File: config.mk
export PLATFORM = asap7
export DESIGN_NAME = easyaxi_rd_slice
export DESIGN_NICKNAME = d
export VERILOG_FILES = /design/src/rtl/easyaxi_rd_slice.sv
export SDC_FILE = /design/constraint.sdc
export NUM_CORES = 1
export LEC_CHECK = 0
export ABC_AREA = 1
export BUFFER_PORTS_ARGS = -buffer_cell BUFx2_ASAP7_75t_R
export CAP_MARGIN = 20
export CORE_MARGIN = 2
export CORE_UTILIZATION = 45
export CORNER = BC
export CTS_BUF_LIST = BUFx16f_ASAP7_75t_R
export DETAILED_ROUTE_END_ITERATION = 6
export GPL_TIMING_DRIVEN = 0
export PLACE_DENSITY = 0.79
export SLEW_MARGIN = 20
export SYNTH_ARGS = -nofsm -noshare
export SYNTH_HDL_FRONTEND = slang
export SYNTH_SLANG_ARGS = --single-unit
File: constraint.sdc
# times in ps, capacitances in fF
create_clock -name clk -period 192 [get_ports clk]
set_input_delay 38.4 -clock clk [delete_from_list [all_inputs] [get_ports clk]]
set_output_delay 38.4 -clock clk [all_outputs]
set_load 10 [all_outputs]
File: src/rtl/easyaxi_rd_slice.sv
`default_nettype none
// ============================================================================
// Module   : easyaxi_rd_slice
// Brief    : AXI read-path register slice (AR and R skid buffers) with an
//            outstanding-burst counter, issue cap and orphan-`last` error flag.
// Revision : 1.0 - initial release
// ============================================================================

module easyaxi_rd_slice_skid #(
    parameter int WIDTH = 8
) (
    input  logic             clk,
    input  logic             rst_n,
    input  logic             i_valid,
    output logic             o_ready,
    input  logic [WIDTH-1:0] i_data,
    output logic             o_valid,
    input  logic             i_ready,
    output logic [WIDTH-1:0] o_data
);

    logic             r_main_v;
    logic [WIDTH-1:0] r_main_data;
    logic             r_skid_v;
    logic [WIDTH-1:0] r_skid_data;
    logic             w_in_fire;
    logic             w_main_free;

    // Ready depends only on skid occupancy, so no input reaches it combinationally.
    assign o_ready     = !r_skid_v;
    assign o_valid     = r_main_v;
    assign o_data      = r_main_data;
    assign w_in_fire   = i_valid && !r_skid_v;
    assign w_main_free = !r_main_v || i_ready;

    always_ff @(posedge clk) begin
        if (!rst_n) begin
            r_main_v    <= 1'b0;
            r_main_data <= '0;
            r_skid_v    <= 1'b0;
            r_skid_data <= '0;
        end else if (w_main_free) begin
            if (r_skid_v) begin
                r_main_v    <= 1'b1;
                r_main_data <= r_skid_data;
                r_skid_v    <= 1'b0;
            end else if (w_in_fire) begin
                r_main_v    <= 1'b1;
                r_main_data <= i_data;
            end else begin
                r_main_v    <= 1'b0;
            end
        end else if (w_in_fire) begin
            r_skid_v    <= 1'b1;
            r_skid_data <= i_data;
        end
    end

endmodule

module easyaxi_rd_slice #(
    parameter int ID_W    = 4,
    parameter int ADDR_W  = 32,
    parameter int LEN_W   = 8,
    parameter int SIZE_W  = 3,
    parameter int BURST_W = 2,
    parameter int USER_W  = 4,
    parameter int DATA_W  = 32,
    parameter int RESP_W  = 2,
    parameter int MAX_OS  = 4
) (
    input  logic               clk,
    input  logic               rst_n,
    // AR from master
    input  logic               axi_slv_arvalid,
    output logic               axi_slv_arready,
    input  logic [ID_W-1:0]    axi_slv_arid,
    input  logic [ADDR_W-1:0]  axi_slv_araddr,
    input  logic [LEN_W-1:0]   axi_slv_arlen,
    input  logic [SIZE_W-1:0]  axi_slv_arsize,
    input  logic [BURST_W-1:0] axi_slv_arburst,
    input  logic [USER_W-1:0]  axi_slv_aruser,
    // AR to slave
    output logic               axi_mst_arvalid,
    input  logic               axi_mst_arready,
    output logic [ID_W-1:0]    axi_mst_arid,
    output logic [ADDR_W-1:0]  axi_mst_araddr,
    output logic [LEN_W-1:0]   axi_mst_arlen,
    output logic [SIZE_W-1:0]  axi_mst_arsize,
    output logic [BURST_W-1:0] axi_mst_arburst,
    output logic [USER_W-1:0]  axi_mst_aruser,
    // R from slave
    input  logic               axi_mst_rvalid,
    output logic               axi_mst_rready,
    input  logic [ID_W-1:0]    axi_mst_rid,
    input  logic [DATA_W-1:0]  axi_mst_rdata,
    input  logic [RESP_W-1:0]  axi_mst_rresp,
    input  logic               axi_mst_rlast,
    input  logic [USER_W-1:0]  axi_mst_ruser,
    // R to master
    output logic               axi_slv_rvalid,
    input  logic               axi_slv_rready,
    output logic [ID_W-1:0]    axi_slv_rid,
    output logic [DATA_W-1:0]  axi_slv_rdata,
    output logic [RESP_W-1:0]  axi_slv_rresp,
    output logic               axi_slv_rlast,
    output logic [USER_W-1:0]  axi_slv_ruser,
    // Status
    output logic [3:0]         rd_os_cnt,
    output logic               rd_os_err
);

    localparam int         C_AR_W   = ID_W + ADDR_W + LEN_W + SIZE_W + BURST_W + USER_W;
    localparam int         C_R_W    = ID_W + DATA_W + RESP_W + 1 + USER_W;
    localparam logic [3:0] C_MAX_OS = 4'(MAX_OS);

    logic [C_AR_W-1:0] w_ar_in;
    logic [C_AR_W-1:0] w_ar_out;
    logic [C_R_W-1:0]  w_r_in;
    logic [C_R_W-1:0]  w_r_out;
    logic              w_os_ok;
    logic              w_ar_slice_ready;
    logic              w_ar_hs;
    logic              w_r_last_hs;
    logic [3:0]        r_os_cnt;
    logic              r_os_err;

    assign w_os_ok = (r_os_cnt < C_MAX_OS);
    assign w_ar_in = {axi_slv_arid, axi_slv_araddr, axi_slv_arlen,
                      axi_slv_arsize, axi_slv_arburst, axi_slv_aruser};
    assign {axi_mst_arid, axi_mst_araddr, axi_mst_arlen,
            axi_mst_arsize, axi_mst_arburst, axi_mst_aruser} = w_ar_out;

    // The cap blocks the AR input so a held request waits upstream.
    easyaxi_rd_slice_skid #(.WIDTH(C_AR_W)) u_ar_slice (
        .clk     (clk),
        .rst_n   (rst_n),
        .i_valid (axi_slv_arvalid && w_os_ok),
        .o_ready (w_ar_slice_ready),
        .i_data  (w_ar_in),
        .o_valid (axi_mst_arvalid),
        .i_ready (axi_mst_arready),
        .o_data  (w_ar_out)
    );

    assign axi_slv_arready = w_ar_slice_ready && w_os_ok;

    assign w_r_in = {axi_mst_rid, axi_mst_rdata, axi_mst_rresp,
                     axi_mst_rlast, axi_mst_ruser};
    assign {axi_slv_rid, axi_slv_rdata, axi_slv_rresp,
            axi_slv_rlast, axi_slv_ruser} = w_r_out;

    easyaxi_rd_slice_skid #(.WIDTH(C_R_W)) u_r_slice (
        .clk     (clk),
        .rst_n   (rst_n),
        .i_valid (axi_mst_rvalid),
        .o_ready (axi_mst_rready),
        .i_data  (w_r_in),
        .o_valid (axi_slv_rvalid),
        .i_ready (axi_slv_rready),
        .o_data  (w_r_out)
    );

    assign w_ar_hs     = axi_slv_arvalid && axi_slv_arready;
    assign w_r_last_hs = axi_slv_rvalid && axi_slv_rready && axi_slv_rlast;

    always_ff @(posedge clk) begin
        if (!rst_n) begin
            r_os_cnt <= 4'd0;
            r_os_err <= 1'b0;
        end else if (w_ar_hs && !w_r_last_hs) begin
            r_os_cnt <= r_os_cnt + 4'd1;
        end else if (!w_ar_hs && w_r_last_hs) begin
            // An orphan `last` leaves the count at zero and latches the error.
            if (r_os_cnt == 4'd0) begin
                r_os_err <= 1'b1;
            end else begin
                r_os_cnt <= r_os_cnt - 4'd1;
            end
        end
    end

    assign rd_os_cnt = r_os_cnt;
    assign rd_os_err = r_os_err;

endmodule

`default_nettype wire

# After elaboration in Yosys (flattened, before gate mapping)

Index checks and enable logic that the tools add are counted.
W data, S select, Z words.

Bits in registers: 201
Input bits: 102
Output and inout bits: 105
Word-level logic and storage cells: 58

Add/sub/neg operators: 2
Magnitude comparators: 1
Eq/ne operators: 1
Mux-type cells: 11
Bitwise operators: 4
Reductions and logical operators: 29

Operator list:

| operator              | count |
|---|---|
| $mux W53              | 2 |
| $mux W43              | 2 |
| $mux W4               | 3 |
| $reduce_and A2 Y1     | 5 |
| $logic_and A1 B1 Y1   | 9 |
| $logic_not A1 Y1      | 6 |
| $reduce_bool A2 Y1    | 3 |
| $add A4 B1 Y4 const B | 1 |
| $logic_not A4 Y1      | 1 |
| $lt A4 B3 Y1 const B  | 1 |
| $mux W1               | 4 |
| $not A1 Y1            | 4 |
| $reduce_or A2 Y1      | 2 |
| $sub A4 B1 Y4 const B | 1 |
| $reduce_and A3 Y1     | 1 |
| $logic_or A1 B1 Y1    | 2 |
| $ne A2 B2 Y1 const B  | 1 |

# Longest topological paths before layout

Gate-level depths: netlist of the first run.

Depth in word-level cells: 7
Depth in mapped cells: 9
Depth with buffers taken out: 8

# Modules after synthesis

Synthesis of the first run repeated with hierarchy kept, for this count alone.

Cells, all modules: 1320
Area, all modules: 168.224 µm²

Modules (own cells, without submodules):

| module                              | times used | cells an instance | area an instance (µm²) | sequential area each (µm²) |
|---|---|---|---|---|
| easyaxi_rd_slice_skid at u_ar_slice | 1          | 700               | 86.284                 | 31.493 |
| easyaxi_rd_slice_skid at u_r_slice  | 1          | 570               | 75.422                 | 25.661 |
| easyaxi_rd_slice                    | 1          | 50                | 6.517                  | 1.458 |

# Worst setup path before layout of the first run

No wires, ideal clock.

Path type: register -> register
Start point: register u_r_slice.r_skid_v
End point: register u_r_slice.r_skid_data[10]
Arrival: 202.5 ps
Required time: 181.9 ps
Setup slack: -20.6 ps
Cell stages (with the launch flop): 8
Clock period less this slack: 212.6 ps
Cell sequence: DFFHQNx1 > BUFx3 > INVx1 > OR4x1 > BUFx2 > BUFx3 > BUFx3 > OA211x2

Word-level cells in the longest chain between the ends: 3

Ends and longest elaborated chain:

| item                        | line | RTL |
|---|---|---|
| from (decl)                 | 24   | `logic r_skid_v;` |
| from (signal assigned)      | 40   | `r_skid_v <= 1'b0;` |
| from (signal assigned)      | 46   | `r_skid_v <= 1'b0;` |
| from (signal assigned)      | 54   | `r_skid_v <= 1'b1;` |
| $logic_not A1 Y1            | 33   | `assign w_in_fire = i_valid && !r_skid_v;` |
| $logic_and A1 B1 Y1         | 33   |  |
| $reduce_and A2 Y1 (no line) | n/a  |  |
| to (signal assigned)        | 55   | `r_skid_data <= i_data;` |
| to (decl)                   | 25   | `logic [WIDTH-1:0] r_skid_data;` |

No other way between the ends.
A chain may end at the register's enable or synchronous reset.

# Worst setup path after layout of the first run

Start point: register r_os_cnt[2] (netlist: rd_os_cnt[2])
End point: output port rd_os_cnt[2]

RTL lines:

| item                   | line | RTL |
|---|---|---|
| from (decl)            | 125  | `logic [3:0] r_os_cnt;` |
| from (signal assigned) | 172  | `r_os_cnt <= r_os_cnt + 4'd1;` |
| from (signal assigned) | 178  | `r_os_cnt <= r_os_cnt - 4'd1;` |
| to (decl)              | 109  | `output logic [3:0] rd_os_cnt,` |

No word-level cell between the ends.

==> results of run 1 <==
==> repair_timing <==
action,in CTS,in global routing
setup buffers,6,10
gates resized for setup,11,33
hold buffers,0,0
pin swaps,4,6
cloned,0,6
endpoints found under the setup margin,76,105
==> where the power goes <==
group | total [uW] | switching [uW] | internal, uW
sequential | 1890 | 97.6 | 1790
combinational | 1320 | 821 | 495
clock | 1210 | 574 | 634
==> cells in the final DEF, fill, tap and decap left out, types with 2 or more instances in the layout <==
master      n
BUFx2     244
DFFHQNx1  198
NAND2x1   186
OA211x2   140
INVx1     109
AOI21x1    62
NOR2x1     60
OAI21x1    59
AO21x1     54
OA21x2     46
BUFx3      37
BUFx6f     13
BUFx16f    13
BUFx12f     9
BUFx4f      8
INVx2       7
NAND2x2     4
DFFHQNx2    3
INVx6       2
NAND3x1     2
OR4x1       2
==> registers in the layout, summed over array words and instances (netlist names) <==
| signal | cells |
|---|---|
| rd_os_cnt | 4 |
| rd_os_err | 1 |
| u_ar_slice.o_data | 53 |
| u_ar_slice.o_valid | 1 |
| u_ar_slice.r_skid_data | 53 |
| u_ar_slice.r_skid_v | 1 |
| u_r_slice.o_data | 43 |
| u_r_slice.o_valid | 1 |
| u_r_slice.r_skid_data | 43 |
| u_r_slice.r_skid_v | 1 |
==> path summary, 6_finish.rpt <==
| check | startpoint | endpoint | cells after the start | slack [ps] |
|---|---|---|---|---|
| worst max-delay path | rd_os_cnt[2]$_SDFFE_PN0P_ | rd_os_cnt[2] | 3 | 2 |
| worst min-delay path | axi_mst_rid[1] | u_r_slice.r_skid_data[40]$_SDFFE_PN0P_ | 2 | 5 |
| worst max register to register | rd_os_cnt[2]$_SDFFE_PN0P_ | u_ar_slice.r_skid_data[49]$_SDFFE_PN0P_ | 7 | 3 |
| worst min register to register | u_ar_slice.o_data[9]$_SDFFE_PN0P_ | u_ar_slice.o_data[9]$_SDFFE_PN0P_ | 1 | 36 |
==> through the flow <==
step	area [sq um]	TNS (ps)	total power, uW	setup slack [ps]	std cells
3_3_place_gp	154	-524	3170	-13.2	1350
3_5_place_dp	154	-656	3180	-13.1	1350
6_report	162	0	4410	1.65	1392
4_1_cts	159	-3.95	4370	-3.95	1376
2_1_floorplan	135	-381	2920	-8.36	1019
5_1_grt	162	-9.26	4520	-3.88	1392
==> layer usage <==
layer	vias up	global-route usage, %	part of all wire, %
M4	122	4.50	14
M6	0	0	0
M5	2	2.56	5.1
M3	573	14.7	44
M7	-	0	0
M2	5141	17.8	38
M1	3855	-	-
==> cell families after synthesis <==
family	synth area share [%]
AO/OA/AOI/OAI	29.7
buffers and inverters	9.50
flip-flops	43.5
AND/OR/NAND/NOR	17.3
==> worst max-delay path, cell delays in order, from the launching register on <==
cell	delay, ps
DFFHQNx2	48
BUFx3	19
INVx1	12
BUFx6f	18
==> area by class of cell <==
type / count / area, sq um / share of cell area, %
clock inverters: 7 / 0.452 / 0.280
well taps: 126 / 3.67 / 2.27
inverters: 111 / 4.96 / 3.07
clock buffers: 13 / 4.17 / 2.58
repair buffers: 227 / 17.5 / 10.8
flip-flops and latches: 201 / 58.7 / 36.3
multi-input cells: 621 / 63.3 / 39.2
plain buffers: 86 / 8.95 / 5.54
==> key figures, run 1 <==
Layout
  – Ant. Diodes: 0
  – Fill count: 1490
  – Fin util: 55.2%
  – Layout cell share with drive strength beyond 1: 42.1%
  – # nets final: 1362
  – Area grow syn2layout: 20.1%

Clock tree
  – Root buffer cell: BUFx16f
  – H-tree depth: 1
  – CTS Buf Count: 12
  – Max clock buf depth: 3
  – Clock-pin slew on the worst setup and hold paths: 16 ps
  – CTS tree: built
  – Clock latency on the worst-skew pair: 54 ps
  – Num Clock Sinks: 201

Routing
  – First-pass iteration count of the detailed router: 4
  – DR WL/cell: 2.29 um
  – Routed length on M4: 435 um
  – Iter 0 DRT Violations: 273
  – Vias/cell: 6.96
  – WL M3: 1390 um
  – Via Count: 9693
  – Detail Route Antenna Nets: 0
  – # DRC: 0
  – DRT M2 WL: 1200 um
  – WL final: 3190 um

STA
  – Headroom to the max-slew limit: 82.6%
  – Finish-stage setup viols: 0
  – Worst Tran Pin Value: 55.6 ps
  – Setup clock skew after layout: 5.31 ps
  – Unrepaired setup endpoints after global routing: yes
  – Final Max Tran Viols: 0
  – Final Hold Fails: 0
  – Final period util: 99.1%
  – Fin Hold WS: 4.86 ps
  – Max Clk Rate: 5.25 GHz
  – Fin crit period: 190 ps

Logic synthesis
  – Post-synthesis sequential area ratio: 43.5%
  – Synthesized net count: 1121
  – YS warnings: 1
  – Area contributors post-synth: DFFHQNx1 44%, NAND2x1 12%, OA211x2 12%
  – Syn Area/Cell: 0.132 sq um
  – Post-Syn Area: 135 sq um
  – Post-synth top area cell: DFFHQNx1
  – Post-Synthesis Cells: 1019
  – Most used DFF post-synth: DFFHQNx1
  – Post-synth top cells: 201 x DFFHQNx1, 187 x NAND2x1, 140 x OA211x2
  – Post-synth top area share: 43.5%
  – Count leader, synth: DFFHQNx1
  – Flop and latch count out of synthesis: 201
  – FFs w/ async S/R, synth: 0%
  – Library cells used by synthesis: 25

Floorplanning
  – Die area: 453 sq um
  – IO Pins: 207
  – Initial Utilization: 45.9%
  – Core Region: 293 sq um
  – Die span in y: 21.3 um
  – Die width: 21.3 um
  – Core Rows: 63

Global route
  – Grt ovf: 0
  – Largest net degree at the start of global routing: 26
  – GRT Util Overall: 8.02%
  – First-pass GRT wire length: 4790 um
  – Vias in the first global route: 8970

Worst setup path
  – WP data required: 154 ps
  – Worst Setup End Kind: output pin
  – Startpoint types: flip-flop
  – Setup CP Type: flip-flop to output pin
  – Crit path max fanout: 3
  – Crit path DAT: 152 ps

Placement
  – Port bufs: 205
  – Placed wire-length estimate: 2420 um
  – Final Wtd Congestion: 0.553

Power
  – Static leakage: 0.0987 uW
  – Pwr Density: 27300 nW/um^2
  – Peak supply drop: 12.7 mV

Job
  – Max-Cap Viols: 0

Min path
  – Hold WC Path Type: primary input to flip-flop

Status
  – Outcome: complete, no violations
Note: power is estimated with default switching activity, not from simulation.
==> run 2: changes to the inputs <==
--- a/config.mk
+++ b/config.mk
@@ -14,8 +14,11 @@
 export CTS_BUF_LIST = BUFx16f_ASAP7_75t_R
 export DETAILED_ROUTE_END_ITERATION = 6
 export GPL_TIMING_DRIVEN = 0
-export PLACE_DENSITY = 0.79
+export MAX_ROUTING_LAYER = M5
+export PLACE_DENSITY = 0.78
 export SLEW_MARGIN = 20
 export SYNTH_ARGS = -nofsm -noshare
 export SYNTH_HDL_FRONTEND = slang
+export SYNTH_HIERARCHICAL = 1
+export SYNTH_MINIMUM_KEEP_SIZE = 0
 export SYNTH_SLANG_ARGS = --single-unit
==> key figures, run 2 <==
Status
  – Outcome: complete, but fails checks (was complete, no violations)
  – Failing checks: negative setup slack

Logic synthesis
  – Count leader, synth: OAI21x1 (was DFFHQNx1)
  – Flop and latch count out of synthesis: 201 (unchanged)
  – Post-synthesis sequential area ratio: 34.8% (was 43.5%)
  – Most used DFF post-synth: DFFHQNx1 (unchanged)
  – Post-synth top area share: 34.8% (was 43.5%)
  – Synthesized net count: 1422 (was 1121)
  – Post-Syn Area: 168 sq um (was 135 sq um)
  – YS warnings: 34 (was 1)
  – Post-synth top area cell: DFFHQNx1 (unchanged)
  – Library cells used by synthesis: 27 (was 25)
  – Syn Area/Cell: 0.127 sq um (was 0.132 sq um)
  – Post-synth top cells: 295 x OAI21x1, 210 x NOR2x1, 201 x DFFHQNx1 (was 201 x DFFHQNx1, 187 x NAND2x1, 140 x OA211x2)
  – Post-Synthesis Cells: 1320 (was 1019)
  – FFs w/ async S/R, synth: 0% (unchanged)
  – Area contributors post-synth: DFFHQNx1 35%, OAI21x1 20%, NOR2x1 11% (was DFFHQNx1 44%, NAND2x1 12%, OA211x2 12%)

Layout
  – Commonest non-fill, non-tap cells in the layout: 334 x BUFx2, 295 x OAI21x1, 208 x NOR2x1, 195 x DFFHQNx1, 193 x NAND2x1 (was 244 x BUFx2, 198 x DFFHQNx1, 186 x NAND2x1, 140 x OA211x2, 109 x INVx1)
  – Layout cell share with drive strength beyond 1: 38.8% (was 42.1%)
  – Fin util: 55.0% (was 55.2%)
  – Area grow syn2layout: 20.8% (was 20.1%)
  – Multi-input logic area: 95.1 sq um (was 63.3 sq um)
  – Register Area: 58.7 sq um (about the same)
  – Post-Layout Cell Count: 1800 (was 1392)
  – # nets final: 1753 (was 1362)
  – Fill count: 1804 (was 1490)
  – Ant. Diodes: 0 (unchanged)
  – Commonest non-fill, non-tap cell in the layout: BUFx2 (unchanged)

Routing
  – Iter 0 DRT Violations: 98 (was 273)
  – First-pass iteration count of the detailed router: 4 (unchanged)
  – DR WL/cell: 2.04 um (was 2.29 um)
  – WL final: 3660 um (was 3190 um)
  – Vias/cell: 6.23 (was 6.96)
  – # DRC: 0 (unchanged)
  – Via Count: 11200 (was 9693)
  – Detail Route Antenna Nets: 0 (unchanged)

STA
  – Finish-stage setup viols: 7 (was 0)
  – Fin crit period: 193 ps (was 190 ps)
  – Final period util: 101% (was 99.1%)
  – Worst Tran Pin Value: 102 ps (was 55.6 ps)
  – Setup clock skew after layout: 3.75 ps (was 5.31 ps)
  – Unrepaired setup endpoints after global routing: yes (unchanged)
  – Final Hold Fails: 0 (unchanged)
  – Headroom to the max-slew limit: 68.0% (was 82.6%)
  – Final Max Tran Viols: 0 (unchanged)
  – Fin Hold WS: 1.38 ps (was 4.86 ps)
  – Max Clk Rate: 5.17 GHz (was 5.25 GHz)
  – Fin worst setup slack: -1.47 ps (was 1.65 ps)

Placement
  – Final Wtd Congestion: 0.616 (was 0.553)
  – Placed insts: 1667 (was 1350)
  – Placed wire-length estimate: 2830 um (was 2420 um)
  – Port bufs: 205 (unchanged)

Clock tree
  – Clock latency on the worst-skew pair: 53 ps (was 54 ps)
  – Clock-pin slew on the worst setup and hold paths: 16 ps (about the same)
  – CTS Buf Count: 13 (was 12)
  – Num Clock Sinks: 201 (unchanged)
  – Max clock buf depth: 3 (unchanged)
  – Root buffer cell: BUFx16f (unchanged)
  – CTS tree: built (unchanged)
  – H-tree depth: 1 (unchanged)

Worst setup path
  – WP data required: 238 ps (was 154 ps)
  – Crit path max fanout: 6 (was 3)
  – CP bufs+invs: 3 (unchanged)
  – Setup CP Type: flip-flop to flip-flop (was flip-flop to output pin)
  – CP Cell Sequence: NAND2x2 > BUFx6f > NOR2x2 > AND2x4 > NAND2x2 > BUFx6f > BUFx4f > OAI21x1 > NOR2x1 (was BUFx3 > INVx1 > BUFx6f)
  – Crit path max-delay cell type: DFFHQNx2 (unchanged)
  – Crit-path max cell delay: 47 ps (was 48 ps)
  – Top delay family on crit path: simple AND/OR/NAND/NOR gates (was buffers and inverters)
  – Worst Setup End Kind: flip-flop (was output pin)
  – Startpoint types: flip-flop (unchanged)
  – Crit path DAT: 239 ps (was 152 ps)

Floorplanning
  – Die span in y: 23.3 um (was 21.3 um)
  – Initial Utilization: 45.5% (was 45.9%)
  – IO Pins: 207 (unchanged)
  – Core Region: 370 sq um (was 293 sq um)
  – Die area: 544 sq um (was 453 sq um)
  – Core Rows: 71 (was 63)
  – Die width: 23.3 um (was 21.3 um)

Job
  – Max-Cap Viols: 0 (unchanged)

Global route
  – Largest net degree at the start of global routing: 26 (unchanged)
  – Vias in the first global route: 11200 (was 8970)
  – First-pass GRT wire length: 5830 um (was 4790 um)
  – GRT Util Overall: 10.6% (was 8.02%)
  – Grt ovf: 0 (unchanged)

Power
  – Peak supply drop: 8.79 mV (was 12.7 mV)
  – Static leakage: 0.127 uW (was 0.0987 uW)
  – Pwr Density: 24500 nW/um^2 (was 27300 nW/um^2)

Min path
  – Hold WC Path Type: primary input to flip-flop (unchanged)
run 2: cell types whose count changed after synthesis, sizes merged, moves of 3 or more:
cell   previous run  this run
BUF              86        93
OAI21            59       295
AOI21            62         9
NOR2             61       297
AO21             55         1
AND2              1        99
OA211           140         2
INV             111       114
OA21             46         1
NAND2           190       200
run 2: area by class of cell:
class | instances | share of cell area (%)
buffer | 93 | 5.22
clock buffer | 15 | 2.37
clock inverter | 7 | 0.423
inverter | 114 | 2.54
multi-input combinational | 912 | 46.8
sequential | 201 | 28.9
tap | 142 | 2.04
timing repair buffer | 316 | 11.7
run 2: layer usage:
metal	GRT usage, %	vias to the layer above	wire length [um]
M5	1.66	0	132
M1	-	4738	-
M3	16.7	466	1760
M7	-	-	0
M6	-	0	0
M2	18.4	5898	1470
M4	2.79	118	302
run 2: what timing repair did:
item | CTS | global route
hold buffers | 92 | 0
pin swaps | 4 | 8
gates resized for setup | 22 | 21
endpoints found under the hold margin | 92 | 0
setup buffers | 13 | 1
endpoints found under the setup margin | 107 | 71
cloned | 1 | 4
run 2: path summary, 6_finish.rpt:
check | from | end | slack, ps | cells past startpoint
min reg2reg | u_ar_slice/r_skid_data[27]$_SDFFE_PN0P_ | u_ar_slice/o_data[27]$_SDFFE_PN0P_ | 46 | 3
max reg2reg | rd_os_cnt[3]$_SDFFE_PN0P_ | u_ar_slice/r_skid_data[27]$_SDFFE_PN0P_ | -1 | 9
max | rd_os_cnt[3]$_SDFFE_PN0P_ | u_ar_slice/r_skid_data[27]$_SDFFE_PN0P_ | -1 | 9
min | axi_mst_rdata[21] | u_r_slice/r_skid_data[28]$_SDFFE_PN0P_ | 1 | 3
run 2: power by group:
group          total (uW)  internal, uW  switching [uW]
clock network        1370           739             631
logic                1700           598            1100
registers            1900          1790             113
total                4970          3130            1840
run 2: cells by family after synthesis:
logic type	after synthesis	share of synthesized area, %
DFF	201	34.8
AOI/OAI and AO/OA	310	21.5
buffers and inverters	207	8.74
and+or+nand+nor	602	34.9
run 2: through the flow:
step / total power (uW) / TNS [ps] / setup WS [ps] / area (sq um)
floorplan: 3250 / 0 / 0.192 / 168
global placement: 3540 / -1411 / -17.1 / 187
detailed placement: 3550 / -1515 / -18.1 / 187
CTS: 4970 / -5.36 / -2.71 / 202
global route: 5110 / -245 / -5.96 / 203
finish: 4970 / -4.01 / -1.47 / 203
run 2: worst min-delay path: cells and delay by family:
| family | cells | cell delay (ps) |
|---|---|---|
| buf+inv | 1 | 14 |
| simple gates | 1 | 6 |
| compound gates | 1 | 9 |
